**src/rtl/seg_pkg.sv**
```systemverilog
// +----------------------------------------------------------------------------+
// | seg_pkg : shared constants, segment encoding and FSM state type for the    |
// |           seven-segment scan display. Revision 1.0                         |
// +----------------------------------------------------------------------------+
`default_nettype none

package seg_pkg;

  localparam int DIGITS = 8;

  localparam logic [6:0] SEG_BLANK = 7'h7F;

  // Active-low {g,f,e,d,c,b,a}: 0-9, A, b, C, d, E, F
  localparam logic [0:15][6:0] SEG_LUT = {
    7'h40, 7'h79, 7'h24, 7'h30, 7'h19, 7'h12, 7'h02, 7'h78,
    7'h00, 7'h10, 7'h08, 7'h03, 7'h46, 7'h21, 7'h06, 7'h0E
  };

  typedef enum logic [1:0] {
    IDLE = 2'd0,
    CONV = 2'd1,
    LOAD = 2'd2
  } state_t;

  function automatic logic [6:0] seg_encode(input logic [3:0] nib);
    return SEG_LUT[nib];
  endfunction

endpackage

`default_nettype wire

```
**src/rtl/seg_display_scan_bin2bcd_seq.sv**
```systemverilog
// +----------------------------------------------------------------------------+
// | bin2bcd_seq : sequential 32-bit binary to 10-digit BCD converter           |
// |               (double dabble, one shift per clock). Built only when        |
// |               SEG_DECIMAL_EN is defined. Revision 1.0                      |
// +----------------------------------------------------------------------------+
`default_nettype none

`ifdef SEG_DECIMAL_EN
module bin2bcd_seq (
  input  logic        clk,
  input  logic        reset,
  input  logic        start_i,
  input  logic [31:0] bin_i,
  output logic        done_o,
  output logic [39:0] bcd_o
);

  logic [31:0] bin_q;
  logic [39:0] bcd_q;
  logic [39:0] adj_d;
  logic [71:0] shift_d;
  logic [4:0]  cnt_q;
  logic        run_q;
  logic        done_q;

  always_comb begin
    adj_d = bcd_q;
    for (int d = 0; d < 10; d++) begin
      if (bcd_q[4*d +: 4] >= 4'd5) begin
        adj_d[4*d +: 4] = bcd_q[4*d +: 4] + 4'd3;
      end
    end
    shift_d = {adj_d, bin_q} << 1;
  end

  always_ff @(posedge clk or posedge reset) begin
    if (reset) begin
      bin_q  <= '0;
      bcd_q  <= '0;
      cnt_q  <= '0;
      run_q  <= 1'b0;
      done_q <= 1'b0;
    end else begin
      done_q <= 1'b0;
      if (start_i) begin
        bin_q <= bin_i;
        bcd_q <= '0;
        cnt_q <= '0;
        run_q <= 1'b1;
      end else if (run_q) begin
        bcd_q <= shift_d[71:32];
        bin_q <= shift_d[31:0];
        cnt_q <= cnt_q + 5'd1;
        if (cnt_q == 5'd31) begin
          run_q  <= 1'b0;
          done_q <= 1'b1;
        end
      end
    end
  end

  assign done_o = done_q;
  assign bcd_o  = bcd_q;

endmodule
`endif

`default_nettype wire

```
**src/rtl/seg_display_scan.sv**
```systemverilog
// +----------------------------------------------------------------------------+
// | seg_display_scan : accepts a 32-bit value, converts it (decimal when       |
// |   SEG_DECIMAL_EN is defined, hex otherwise) and scans it onto an 8-digit   |
// |   common-anode display with leading-zero blanking. Revision 1.0            |
// +----------------------------------------------------------------------------+
`default_nettype none

module seg_display_scan
  import seg_pkg::*;
#(
  parameter int SCAN_DIV = 1000,
  parameter int DIGITS   = 8
) (
  input  logic              clk,
  input  logic              reset,
  input  logic [31:0]       value,
  input  logic              value_valid,
  output logic              value_ready,
  output logic [6:0]        seg,
  output logic [DIGITS-1:0] an,
  output logic              busy,
  output logic              ovf
);

  localparam logic [15:0] SCAN_TC = 16'(SCAN_DIV - 1);

  state_t              state_q;
  logic                ready_q;
  logic                busy_q;
  logic [4*DIGITS-1:0] disp_q;
  logic [4*DIGITS-1:0] disp_d;
  logic                load_en;
  logic [4*DIGITS-1:0] load_val;
  logic                accept;

  logic [15:0]         cnt_q;
  logic [15:0]         cnt_d;
  logic [2:0]          idx_q;
  logic [2:0]          idx_d;
  logic [DIGITS-1:0]   an_q;
  logic [DIGITS-1:0]   an_d;
  logic [6:0]          seg_q;
  logic [6:0]          seg_d;
  logic [DIGITS-1:0]   blank_d;
  logic                zero_run;
  logic                scan_tc;

  assign accept = value_valid && ready_q;

`ifdef SEG_DECIMAL_EN
  logic        bcd_done;
  logic [39:0] bcd;
  logic        ovf_q;

  bin2bcd_seq u_bin2bcd (
    .clk     (clk),
    .reset   (reset),
    .start_i (accept),
    .bin_i   (value),
    .done_o  (bcd_done),
    .bcd_o   (bcd)
  );

  assign load_en  = (state_q == CONV) && bcd_done;
  assign load_val = bcd[31:0];

  always_ff @(posedge clk or posedge reset) begin
    if (reset) begin
      ovf_q <= 1'b0;
    end else if (load_en) begin
      ovf_q <= |bcd[39:32];
    end
  end

  assign ovf = ovf_q;
`else
  logic [31:0] value_q;

  always_ff @(posedge clk or posedge reset) begin
    if (reset) begin
      value_q <= '0;
    end else if (accept) begin
      value_q <= value;
    end
  end

  assign load_en  = (state_q == CONV);
  assign load_val = value_q;
  assign ovf      = 1'b0;
`endif

  always_ff @(posedge clk or posedge reset) begin
    if (reset) begin
      state_q <= IDLE;
      ready_q <= 1'b1;
      busy_q  <= 1'b0;
      disp_q  <= '0;
    end else begin
      disp_q <= disp_d;
      unique case (state_q)
        IDLE: begin
          if (accept) begin
            state_q <= CONV;
            ready_q <= 1'b0;
            busy_q  <= 1'b1;
          end
        end
        CONV: begin
          if (load_en) begin
            state_q <= LOAD;
          end
        end
        LOAD: begin
          state_q <= IDLE;
          ready_q <= 1'b1;
          busy_q  <= 1'b0;
        end
        default: begin
          state_q <= IDLE;
          ready_q <= 1'b1;
          busy_q  <= 1'b0;
        end
      endcase
    end
  end

  assign scan_tc = (cnt_q == SCAN_TC);

  // seg is computed from the post-edge digit and display contents so a LOAD
  // and a digit advance land on the pins in the same clock as the registers.
  always_comb begin
    disp_d   = load_en ? load_val : disp_q;
    blank_d  = '0;
    zero_run = 1'b1;
    for (int i = DIGITS - 1; i >= 1; i--) begin
      zero_run   = zero_run && (disp_d[4*i +: 4] == 4'd0);
      blank_d[i] = zero_run;
    end
    cnt_d = scan_tc ? 16'd0 : cnt_q + 16'd1;
    idx_d = scan_tc ? idx_q + 3'd1 : idx_q;
    an_d  = ~({{(DIGITS-1){1'b0}}, 1'b1} << idx_d);
    seg_d = blank_d[idx_d] ? SEG_BLANK : seg_encode(disp_d[{idx_d, 2'b00} +: 4]);
  end

  always_ff @(posedge clk or posedge reset) begin
    if (reset) begin
      cnt_q <= '0;
      idx_q <= '0;
      an_q  <= {{(DIGITS-1){1'b1}}, 1'b0};
      seg_q <= SEG_BLANK;
    end else begin
      cnt_q <= cnt_d;
      idx_q <= idx_d;
      an_q  <= an_d;
      seg_q <= seg_d;
    end
  end

  assign value_ready = ready_q;
  assign busy        = busy_q;
  assign seg         = seg_q;
  assign an          = an_q;

endmodule

`default_nettype wire

```
**config.mk**
```make
export PLATFORM = ihp-sg13g2
export DESIGN_NAME = seg_display_scan
export DESIGN_NICKNAME = d
export VERILOG_FILES = /design/src/rtl/seg_pkg.sv /design/src/rtl/seg_display_scan_bin2bcd_seq.sv /design/src/rtl/seg_display_scan.sv
export SDC_FILE = /design/constraint.sdc
export NUM_CORES = 1
export LEC_CHECK = 0
export BUFFER_PORTS_ARGS = -buffer_cell sg13g2_buf_2
export CORE_MARGIN = 22
export CORE_UTILIZATION = 60
export CTS_CLUSTER_DIAMETER = 50
export DETAILED_ROUTE_END_ITERATION = 10
export PLACE_DENSITY = 0.92
export SYNTH_ARGS = -nofsm -noshare
export SYNTH_HDL_FRONTEND = slang
export SYNTH_HIERARCHICAL = 1
export SYNTH_SLANG_ARGS = --single-unit
```
**constraint.sdc**
```tcl
create_clock -name clk -period 6.6 [get_ports clk]
set_clock_uncertainty 0.05 [all_clocks]
set_input_delay 0.66 -clock clk [delete_from_list [all_inputs] [get_ports clk]]
set_output_delay 0.66 -clock clk [all_outputs]
set_load 0.01 [all_outputs]
```
==> metrics.md, run 1 <==
| Metric | Value |
|---|---|
| Startpoint Class | flip-flop |
| Drt pass-1 iters | 4 |
| Starting Density | 0.621 |
| Max-fanout violation count | 1 |
| Slew Limit Fails | 0 |
| Largest net degree at the start of global routing | 17 |
| Post-DP HPWL | 12600 um |
| CTS tree | done |
| Synth unique cells | 37 |
| Top post-synthesis cells by area | dfrbpq_1, mux2_1, nor2_1, nor4_1, a21oi_1 |
| N_taps | 0 |
| Initial antenna violation count | 0 |
| CP Buf/Inv Count | 3 |
| Crit end category | flip-flop |
| Min-delay worst type | reg2reg |
| Share of the synthesized area in the top cell type | 0.533 |
| Clock Tree Buf Depth | 2 |
| Drt drc | 0 |
| Via count | 3967 |
| Diode count | 0 |
| Critical path's slowest cell | o21ai_1 |
| FF-to-FF setup slack | approximately 3.8 ns |
| Crit path arrival time | 2.96 ns |
| Share of cells above drive strength 1 | 0.135 |
| Sw Pwr | 0.163 mW |
| Synth Register Bits | around 100 |
| P&R area growth vs syn | 10.1% |
| Net Count, Synth | 525 |
| Cell mode on critical path | buf_1 |
| First-pass GRT wire length | ~26000 um |
| Post-synthesis sequential area ratio | 0.533 |
| CTS Sinks | 102 |
| Final wirelength | 16200 um |
| Cell type with the largest total area after synthesis | dfrbpq_1 |
| # hold bufs at CTS | 0 |
| Root Driver | buf_4 |
| CTS buffer count | 17 |
| Worst-Skew Late Latency | 0.34 ns |
| Sequential power share | 0.701 |
| Maxcap violations | 0 |
| Commonest cells in the netlist | dfrbpq_1, mux2_1, nor2_1 |
| YS warnings | 3 |
| PnR worst setup slack | about 3.8 ns |
| Sw frac | 0.136 |
| Setup Viol. Count Final | 0 |
| Worst-path cell chain | and3_2, nand4_1, nor2_2, buf_1, buf_1, buf_1, mux2_1, a221oi_1, o21ai_1, nand2_1, nor4_1, nor4_1 |
| Syn avg cell area | 19.1 um^2 |
| Die Height | 169 um |
| Global-route usage over all layers | 0.0789 |
| H-tree levels | 4 |
| Number of global-route vias before repair | 3957 |
| Total congestion overflow | 0 |
| Failing checks | fanout limit |
| Internal cell power | 1.03 mW |
| Delay-heaviest family, CP | simple AND/OR/NAND/NOR gates |
| Die width | 169 um |
| Synth Instances | 490 |
| Fill cells | roughly 670 |
| Final hold viol count | 0 |
| Maximum vdd ir drop | between 1.5 and 2 mV |
| Slew HR | 0.784 |
| Worst slew pin tran | 0.542 ns |
| Wire per inst | between 20 and 30 um |
| Clock slew at reported path FFs | 0.04 ns |
| Status | finished with violations |
| Routability Congestion | 0.491 |
| Ys flop type | dfrbpq_1 |
| Most frequent cell after synthesis | dfrbpq_1 |
| Fin Setup TNS | 0 ns |
| Detail Route Antenna Nets | 0 |
| Period minus WS final | about 2.8 ns |
| Row count | 32 |
| Core footprint | 0.0151 mm^2 |
| # nets final | 605 |
| Max Fclk | 357 MHz |
| Clock network power share | 0.280 |
| Logic pwr share | 0.019 |
| I/O pin total | 53 |
| Port buffer count | 51 |
| LEAKAGE | 365 nW |
| Dpl ws | around 4 ns |
| Post-CTS setup buffers | 0 |
| Via density | about 7 |
| Pwr per Cell Area | approximately 120 mW/mm^2 |
| Initial drt markers | 262 |
| CP Data Required Time | 6.76 ns |
| CP max stage delay | 0.32 ns |
| Layout Utilization | 0.683 |
| Die ar. | 0.0286 mm^2 |
| Post-Syn Area | 0.00937 mm^2 |
| CP Class | reg2reg |
| Crit-path max FO | 7 |
| Unrepaired setup endpoints after global routing | false |
| PostCTS Resize Cnt | 0 |
| Fin crit share | 0.424 |
cell families after synthesis:
kind of cell              after synthesis  share of synthesized area
muxes                                  78                      0.160
DFF                                   102                      0.533
buffers and inverters                  70                     0.0517
xor gates and xnor gates               17                     0.0263
AOI/OAI and AO/OA                      70                     0.0803
other                                   1                   0.000774
and+or+nand+nor                       152                      0.148
power by group through the flow:
| stage | sequential [mW] | combinational (mW) | clock [mW] |
|---|---|---|---|
| floorplan | 0.848 | 0.0115 | 0 |
| global placement | 0.847 | 0.0212 | 0 |
| detailed placement | 0.847 | 0.0226 | 0 |
| CTS | 0.838 | 0.0227 | 0.339 |
| global route | 0.838 | 0.0247 | 0.363 |
| finish | 0.838 | 0.0224 | 0.335 |
routing by layer:
layer   wire [um]  vias to the layer above  track usage
Metal2       8790                     1849        0.214
Metal3       6650                      156        0.113
Metal4        799                        0      0.00159
Metal1          -                     1962            -
Metal5          0                        -            0
placed cells by master (no fill, tap or decap), drive strengths merged:
cell type / synthesis / layout
or4: 1 / 1
nor2b: 5 / 5
dfrbpq: 102 / 102
a21oi: 25 / 25
or2: 3 / 3
nand2b: 8 / 8
mux4: 4 / 4
and4: 2 / 2
tielo: 1 / 1
or3: 2 / 2
a21o: 13 / 13
and3: 5 / 5
xnor2: 14 / 14
a22oi: 3 / 3
xor2: 3 / 3
inv: 36 / 46
nand2: 25 / 25
and2: 6 / 6
o21ai: 19 / 19
nand3b: 1 / 1
nor4: 23 / 23
nor2: 44 / 44
nand4: 4 / 4
buf: 34 / 112
nand3: 9 / 9
nor3: 14 / 14
mux2: 74 / 74
a221oi: 10 / 10
layout make-up:
class	count	area (um^2)	area share
Sequential cell	102	5000	0.484
Multi-Input combinational cell	317	3880	0.376
Timing Repair Buffer	95	782	0.0758
Clock buffer	17	392	0.0380
Inverter	36	201	0.0195
Clock inverter	10	54.4	0.00528
Tie cell	1	7.26	0.000703
state kept, by name (all words and copies together), names as in the netlist:
signal / count
an: 8
busy: 1
cnt_q: 16
disp_q: 32
idx_q: 3
load_val: 32
seg: 7
state_q: 2
value_ready: 1
final timing paths:
kind	depth (start not counted)	from	to
min in group asynchronous	3	reset	load_val[12]
setup / recovery	12	cnt_q[0]	seg[0]
hold / removal	1	cnt_q[2]	cnt_q[2]
hold reg to reg	1	cnt_q[2]	cnt_q[2]
max in group asynchronous	6	reset	an[0]
setup reg to reg	12	cnt_q[0]	seg[0]
metrics by stage:
stage               cells  power, mW  hold slack [ns]  cell area, um^2
finish                578       1.20            0.234            10300
global route          578       1.23            0.260            10300
CTS                   578       1.20            0.241            10300
detailed placement    551      0.870            0.226             9870
global placement      551      0.868            0.216             9870
floorplan             490      0.860            0.207             9370
Note: power is estimated with default switching activity, not from simulation.
==> run 2: changes to the inputs <==
--- a/config.mk
+++ b/config.mk
@@ -5,12 +5,13 @@
 export SDC_FILE = /design/constraint.sdc
 export NUM_CORES = 1
 export LEC_CHECK = 0
+export ABC_AREA = 1
 export BUFFER_PORTS_ARGS = -buffer_cell sg13g2_buf_2
 export CORE_MARGIN = 22
-export CORE_UTILIZATION = 60
+export CORE_UTILIZATION = 52
 export CTS_CLUSTER_DIAMETER = 50
 export DETAILED_ROUTE_END_ITERATION = 10
-export PLACE_DENSITY = 0.92
+export PLACE_DENSITY = 0.86
 export SYNTH_ARGS = -nofsm -noshare
 export SYNTH_HDL_FRONTEND = slang
 export SYNTH_HIERARCHICAL = 1
==> constraint.sdc (replaced) <==
create_clock -name clk -period 2.4 [get_ports clk]
set_clock_uncertainty 0.05 [all_clocks]
set_input_delay 0.24 -clock clk [delete_from_list [all_inputs] [get_ports clk]]
set_output_delay 0.24 -clock clk [all_outputs]
set_load 0.01 [all_outputs]
==> run 2 against run 1 <==
  * The run still ends with fanout limit unresolved
  * Sequential share of layout area grew 4.4 points
  * Synthesized cell count decreased by 2.7%
  * Register-to-register slack got worse by 3.4 ns
  * Global-route usage shrank 1.5 points
  * First-iteration DRC count is 38% lower
  * Critical endpoint is now seg[5]
==> metrics.md, run 2 <==
| Metric | Value |
|---|---|
| Status | finished with violations |
| Failing checks | fanout limit |
| Die width | 171 um |
| Final wirelength | approximately 13000 um |
| Pwr per Cell Area | between 500 and 600 mW/mm^2 |
| Post-Syn Area | 0.00842 mm^2 |
| Ys flop type | dfrbpq_1 |
| Metal3 Wirelength | ~5900 um |
| Die ar. | 0.0293 mm^2 |
| Synth Instances | 477 |
| Row count | 33 |
| Slew HR | 0.863 |
| Startpoint Class | flip-flop |
| Crit end category | flip-flop |
| Root Driver | buf_4 |
| Syn avg cell area | 17.7 um^2 |
| WL Metal4 | 404 um |
| Initial drt markers | 162 |
| Maxcap violations | 0 |
| Detail Route Antenna Nets | 0 |
| Largest family of logic cells by synthesized area | simple AND/OR/NAND/NOR gates |
| Synth Register Bits | roughly 100 |
| Compound-Gate Fraction of Synth Area | 0.0553 |
| Initial antenna violation count | 0 |
| First-pass GRT wire length | 21000 um |
| Drt drc | 0 |
| Multi-input combinational cell area | 0.00290 mm^2 |
| DR top layer | Metal5 |
| Final Power | 5.41 mW |
| Fin Setup TNS | 0 ns |
| Fin crit share | 0.837 |
| Simple-Gate Fraction of Synth Area | 0.205 |
| Synth unique cells | 30 |
| Total congestion overflow | 0 |
| P&R area growth vs syn | 12.3% |
| WL Metal2 | 6700 um |
| Drt pass-1 iters | 4 |
| Period minus WS final | around 2 ns |
| Net Count, Synth | 512 |
| Final hold viol count | 0 |
| Post-synthesis sequential area ratio | 0.593 |
| Clock Tree Buf Depth | 2 |
| # nets final | approximately 600 |
| PnR worst setup slack | 0.392 ns |
| Port buffer count | 51 |
| Core footprint | 0.0159 mm^2 |
| Crit-path max FO | 7 |
| Slew Limit Fails | 0 |
| Dpl ws | about 0.43 ns |
| CTS Sinks | 102 |
| CTS tree | done |
| CP Class | reg2reg |
| CP max stage delay | 0.22 ns |
| Routability Congestion | 0.509 |
| Via density | approximately 5.8 |
| Worst-path cell chain | nand3_1, nor3_2, nand3_1, nand2_2, buf_1, nor2_2, buf_1, nand2_1, nand2_1, nor2_1, nand2_1, nand2_2, inv_2, a21oi_1, nor2b_1, nor2_1 |
| Delay-heaviest family, CP | simple AND/OR/NAND/NOR gates |
| Starting Density | 0.531 |
| Share of cells above drive strength 1 | 0.177 |
| Max-fanout violation count | 1 |
| CP Data Required Time | 2.57 ns |
| Max Fclk | 498 MHz |
| Worst-Skew Late Latency | between 0.3 and 0.4 ns |
| FF-to-FF setup slack | approximately 0.39 ns |
| Crit path arrival time | 2.18 ns |
| Share of the synthesized area in the top cell type | 0.593 |
| Largest net degree at the start of global routing | 17 |
| Commonest cells in the netlist | dfrbpq_1, nand2_1, inv_1 |
| Clock slew at reported path FFs | 0.04 ns |
| Fill cells | 815 |
| LEAKAGE | 460 nW |
| Worst slew pin tran | 0.344 ns |
| CTS buffer count | 17 |
| Total area of sequential cells | 0.00500 mm^2 |
| YS warnings | 3 |
| I/O pin total | 53 |
| Cell mode on critical path | nand2_1 |
| Mux cell area share after synthesis | 0.0668 |
| Wire per inst | roughly 23 um |
| Die Height | around 170 um |
| N_taps | 0 |
| Post-DP HPWL | 10300 um |
| Most common cell after layout, fill and taps aside | dfrbpq_1 |
| Via count | 3346 |
| Critical path's slowest cell | dfrbpq_1 |
| Unrepaired setup endpoints after global routing | false |
| H-tree levels | 4 |
| Global-route usage over all layers | 0.0635 |
| Min-delay worst type | in2reg |
| CP Buf/Inv Count | 3 |
| Cell type with the largest total area after synthesis | dfrbpq_1 |
| Most frequent cells in the layout | dfrbpq_1, inv_1, nand2_1 |
| Diode count | 0 |
| Hold_ws | 0.0304 ns |
| Number of global-route vias before repair | about 3500 |
| Most frequent cell after synthesis | dfrbpq_1 |
| Setup Viol. Count Final | 0 |
| Top post-synthesis cells by area | dfrbpq_1, mux2_1, nand2_1, nor2_1, inv_1 |
| Maximum vdd ir drop | 7.74 mV |
| Xor and xnor area share after synthesis | 0.0172 |
==> run 2: kinds of logic (layout without fill, tap and decap cells) <==
kind of cell,after synthesis,count (layout)
DFF,102,102
AOI/OAI and AO/OA,49,49
xor gates and xnor gates,10,10
and+or+nand+nor,204,204
muxes,31,31
other,1,1
buffers and inverters,80,180
==> run 2: what timing repair did <==
action	CTS	global route
hold buffers	0	1
setup buffers	0	0
resized for setup	0	0
endpoints found under the hold margin	0	1
==> run 2: metrics by stage <==
step                      std cells  utilization  cell area [um^2]
after global placement          549        0.567              8990
final                           577        0.596              9460
after floorplan                 477            -              8420
after detailed placement        549        0.567              8990
after global routing            577        0.596              9460
after CTS                       576        0.595              9440
==> run 2: where the power goes <==
group          switching, mW  internal (mW)
Combinational          0.702          0.536
Clock                  0.401          0.515
Sequential             0.138           3.12
Total                   1.24           4.17
==> run 2: worst min-delay path: cells and delay by family <==
| family | cells | cell delay, ns |
|---|---|---|
| simple gates | 1 | 0.05 |
| compound gates | 1 | 0.03 |
| buf+inv | 1 | 0.06 |
==> run 2: metal layers <==
metal | vias to the layer above | global-route usage
Metal5 | - | 0.000489
Metal4 | 2 | 0.000159
Metal3 | 72 | 0.105
Metal2 | 1492 | 0.154
Metal1 | 1780 | -
==> run 2: area by class of cell <==
cell class              count  share of cell area
tie cells                   1            0.000767
inverters                  64              0.0374
repair buffers             89              0.0794
clock buffers              17              0.0414
multi-input cells         294               0.307
flip-flops and latches    102               0.528
clock inverters            10             0.00576
==> run 2: path summary, 6_finish.rpt <==
check                           from      endpoint  cells past startpoint
min                        value[26]  load_val[26]                      3
min reg2reg                cnt_q[15]     cnt_q[15]                      1
max in group asynchronous      reset    state_q[0]                      5
max reg2reg                 cnt_q[0]        seg[5]                     16
max                         cnt_q[0]        seg[5]                     16
min in group asynchronous      reset   load_val[3]                      2
==> run 3: changes to the inputs <==
--- a/config.mk
+++ b/config.mk
@@ -8,10 +8,10 @@
 export ABC_AREA = 1
 export BUFFER_PORTS_ARGS = -buffer_cell sg13g2_buf_2
 export CORE_MARGIN = 22
-export CORE_UTILIZATION = 52
+export CORE_UTILIZATION = 58
 export CTS_CLUSTER_DIAMETER = 50
 export DETAILED_ROUTE_END_ITERATION = 10
-export PLACE_DENSITY = 0.86
+export PLACE_DENSITY = 0.91
 export SYNTH_ARGS = -nofsm -noshare
 export SYNTH_HDL_FRONTEND = slang
 export SYNTH_HIERARCHICAL = 1
==> constraint.sdc (replaced) <==
create_clock -name clk -period 1.9 [get_ports clk]
set_clock_uncertainty 0.05 [all_clocks]
set_input_delay 0.19 -clock clk [delete_from_list [all_inputs] [get_ports clk]]
set_output_delay 0.19 -clock clk [all_outputs]
set_load 0.01 [all_outputs]
==> run 3 against run 2 <==
  * Design area rose by 9.8%
  * Combinational power grew 44%
  * Largest power group unchanged
  * Fmax up 5.1%
  * The run ends with fanout limit, setup timing unresolved
  * Critical path depth grew 2
  * Final cell count increased by 12%
  * Non-clock buffer count grew 72
==> metrics.md, run 3 (synthesis results as in run 2) <==
| Metric | Value |
|---|---|
| Routability Congestion | 0.511 |
| Maxcap violations | 0 |
| Setup Viol. Count Final | 4 |
| CTS Sinks | 102 |
| CTS tree | done |
| FF-to-FF setup slack | -0.01 ns |
| Startpoint Class | flip-flop |
| Root Driver | buf_4 |
| Detail Route Antenna Nets | 0 |
| Clock Tree Buf Depth | 2 |
| Worst flop-to-flop path startpoint | cnt_q[6] |
| R2R Path End | seg[0] |
| Diode count | 0 |
| Period minus WS final | around 1.9 ns |
| Drt drc | 0 |
| Post-DP HPWL | 10900 um |
| Unrepaired setup endpoints after global routing | true |
| Row count | 31 |
| Fin crit share | 1.01 |
| Layout Utilization | 0.738 |
| Failing checks | fanout limit, setup timing |
| Via density | 5.98 |
| Crit end category | flip-flop |
| First-pass GRT wire length | between 20000 and 25000 um |
| Status | finished with violations |
| P&R area growth vs syn | 23.2% |
| N_taps | 0 |
| H-tree levels | 4 |
| Final hold viol count | 0 |
| Die Height | 165 um |
| Crit path arrival time | 2.08 ns |
| Die width | about 160 um |
| Final wirelength | between 15000 and 20000 um |
| # nets final | 676 |
| Worst-Skew Late Latency | around 0.34 ns |
| Pwr per Cell Area | 680 mW/mm^2 |
| Min-delay worst type | in2reg |
| I/O pin total | 53 |
| Initial antenna violation count | 0 |
| Most common cell after layout, fill and taps aside | dfrbpq_1 |
| Worst slew pin tran | 0.251 ns |
| Slew Limit Fails | 0 |
| PnR worst setup slack | -0.0102 ns |
| Share of cells above drive strength 1 | 0.203 |
| Total congestion overflow | 0 |
| Reg2Reg Depth | 18 |
| Drt pass-1 iters | 4 |
| Max Fclk | ~520 MHz |
| CTS buffer count | 17 |
| Setup crit start | cnt_q[6] |
| Wire per inst | about 25 um |
| Crit-path max FO | 7 |
| Max-fanout violation count | 1 |
| Maximum vdd ir drop | 10.5 mV |
| CP Data Required Time | between 2 and 2.5 ns |
| Via count | 3884 |
| Clock slew at reported path FFs | about 0.04 ns |
| Number of global-route vias before repair | ~3700 |
| Most frequent cells in the layout | dfrbpq_1, inv_1, buf_1 |
| Global-route usage over all layers | 0.0787 |
| LEAKAGE | 319 nW |
| Dpl ws | -0.0275 ns |
| Die ar. | 0.0271 mm^2 |
| Slew HR | 0.900 |
| Core footprint | 0.0141 mm^2 |
| CP endpoint | seg[0] |
| Largest net degree at the start of global routing | 17 |
| Port buffer count | 51 |
| Initial drt markers | 221 |
| Starting Density | 0.599 |
| Final Power | 7.06 mW |
| CP Class | reg2reg |
run 3: cell types whose count changed in the layout (fill, tap and decap cells not counted), sizes merged:
cell         change
dlygate4sd3     +31
buf             +41
run 3: cell type report:
| class | instances | area [um^2] |
|---|---|---|
| clock buffers | 17 | 392 |
| clock inverters | 10 | 54.4 |
| fillers | 539 | 3680 |
| inverters | 64 | 365 |
| multi-input cells | 294 | 2960 |
| flip-flops and latches | 102 | 5010 |
| tie cells | 1 | 7.26 |
| repair buffers | 161 | 1590 |
run 3: critical path, cell delays in order, from the launching register on:
cell	delay, ns
dfrbpq_2	0.20
nand2_2	0.06
inv_2	0.03
nand2_2	0.05
nor3_2	0.15
nand2_2	0.10
nand2_2	0.06
nand2_2	0.14
nor2_2	0.20
buf_1	0.12
nand2_1	0.07
nand2_1	0.07
nor2_1	0.05
nand2_1	0.04
nand2_2	0.13
nor2_2	0.11
nand2_1	0.09
nand3_1	0.05
nor2_1	0.03
run 3: how the worst min path moves through the flow:
| stage | from | to | slack [ns] | depth (start not counted) |
|---|---|---|---|---|
| final | value_valid | load_val[29] | 0.20 | 3 |
| after global routing | value_valid | load_val[29] | 0.19 | 3 |
| after CTS | value[15] | load_val[15] | 0.008 | 2 |
| after floorplan | state_q[1] | state_q[0] | 0.20 | 1 |
| after detailed placement | state_q[1] | state_q[0] | 0.21 | 1 |
| after global placement | state_q[1] | state_q[0] | 0.22 | 1 |
run 3: routing by layer:
| metal | track usage | wire length, um | up-vias |
|---|---|---|---|
| Metal1 | - | - | 1929 |
| Metal2 | 0.212 | 8830 | 1788 |
| Metal3 | 0.111 | 6230 | 165 |
| Metal4 | 0.00464 | 929 | 2 |
| Metal5 | 0 | 10 | - |
run 3: metrics by stage:
step	hold WS (ns)	instances	TNS, ns	instance area [um^2]
final	0.200	649	-0.0173	10400
after global routing	0.195	649	-0.570	10400
after CTS	0.00764	619	0	10100
after detailed placement	0.214	557	-0.0781	9050
after global placement	0.215	557	0	9050
after floorplan	0.202	477	0	8430
run 3: power by group:
part / internal (mW) / switching, mW
combinational: 0.775 / 1.01
clock: 0.651 / 0.503
sequential: 3.94 / 0.184
run 3: timing repair:
action | CTS | global route
resized for setup | 0 | 27
pin swaps | 2 | 20
setup buffers | 4 | 29
endpoints found under the hold margin | 31 | 1
setup endpoints to repair | 5 | 9
hold buffers | 31 | 1
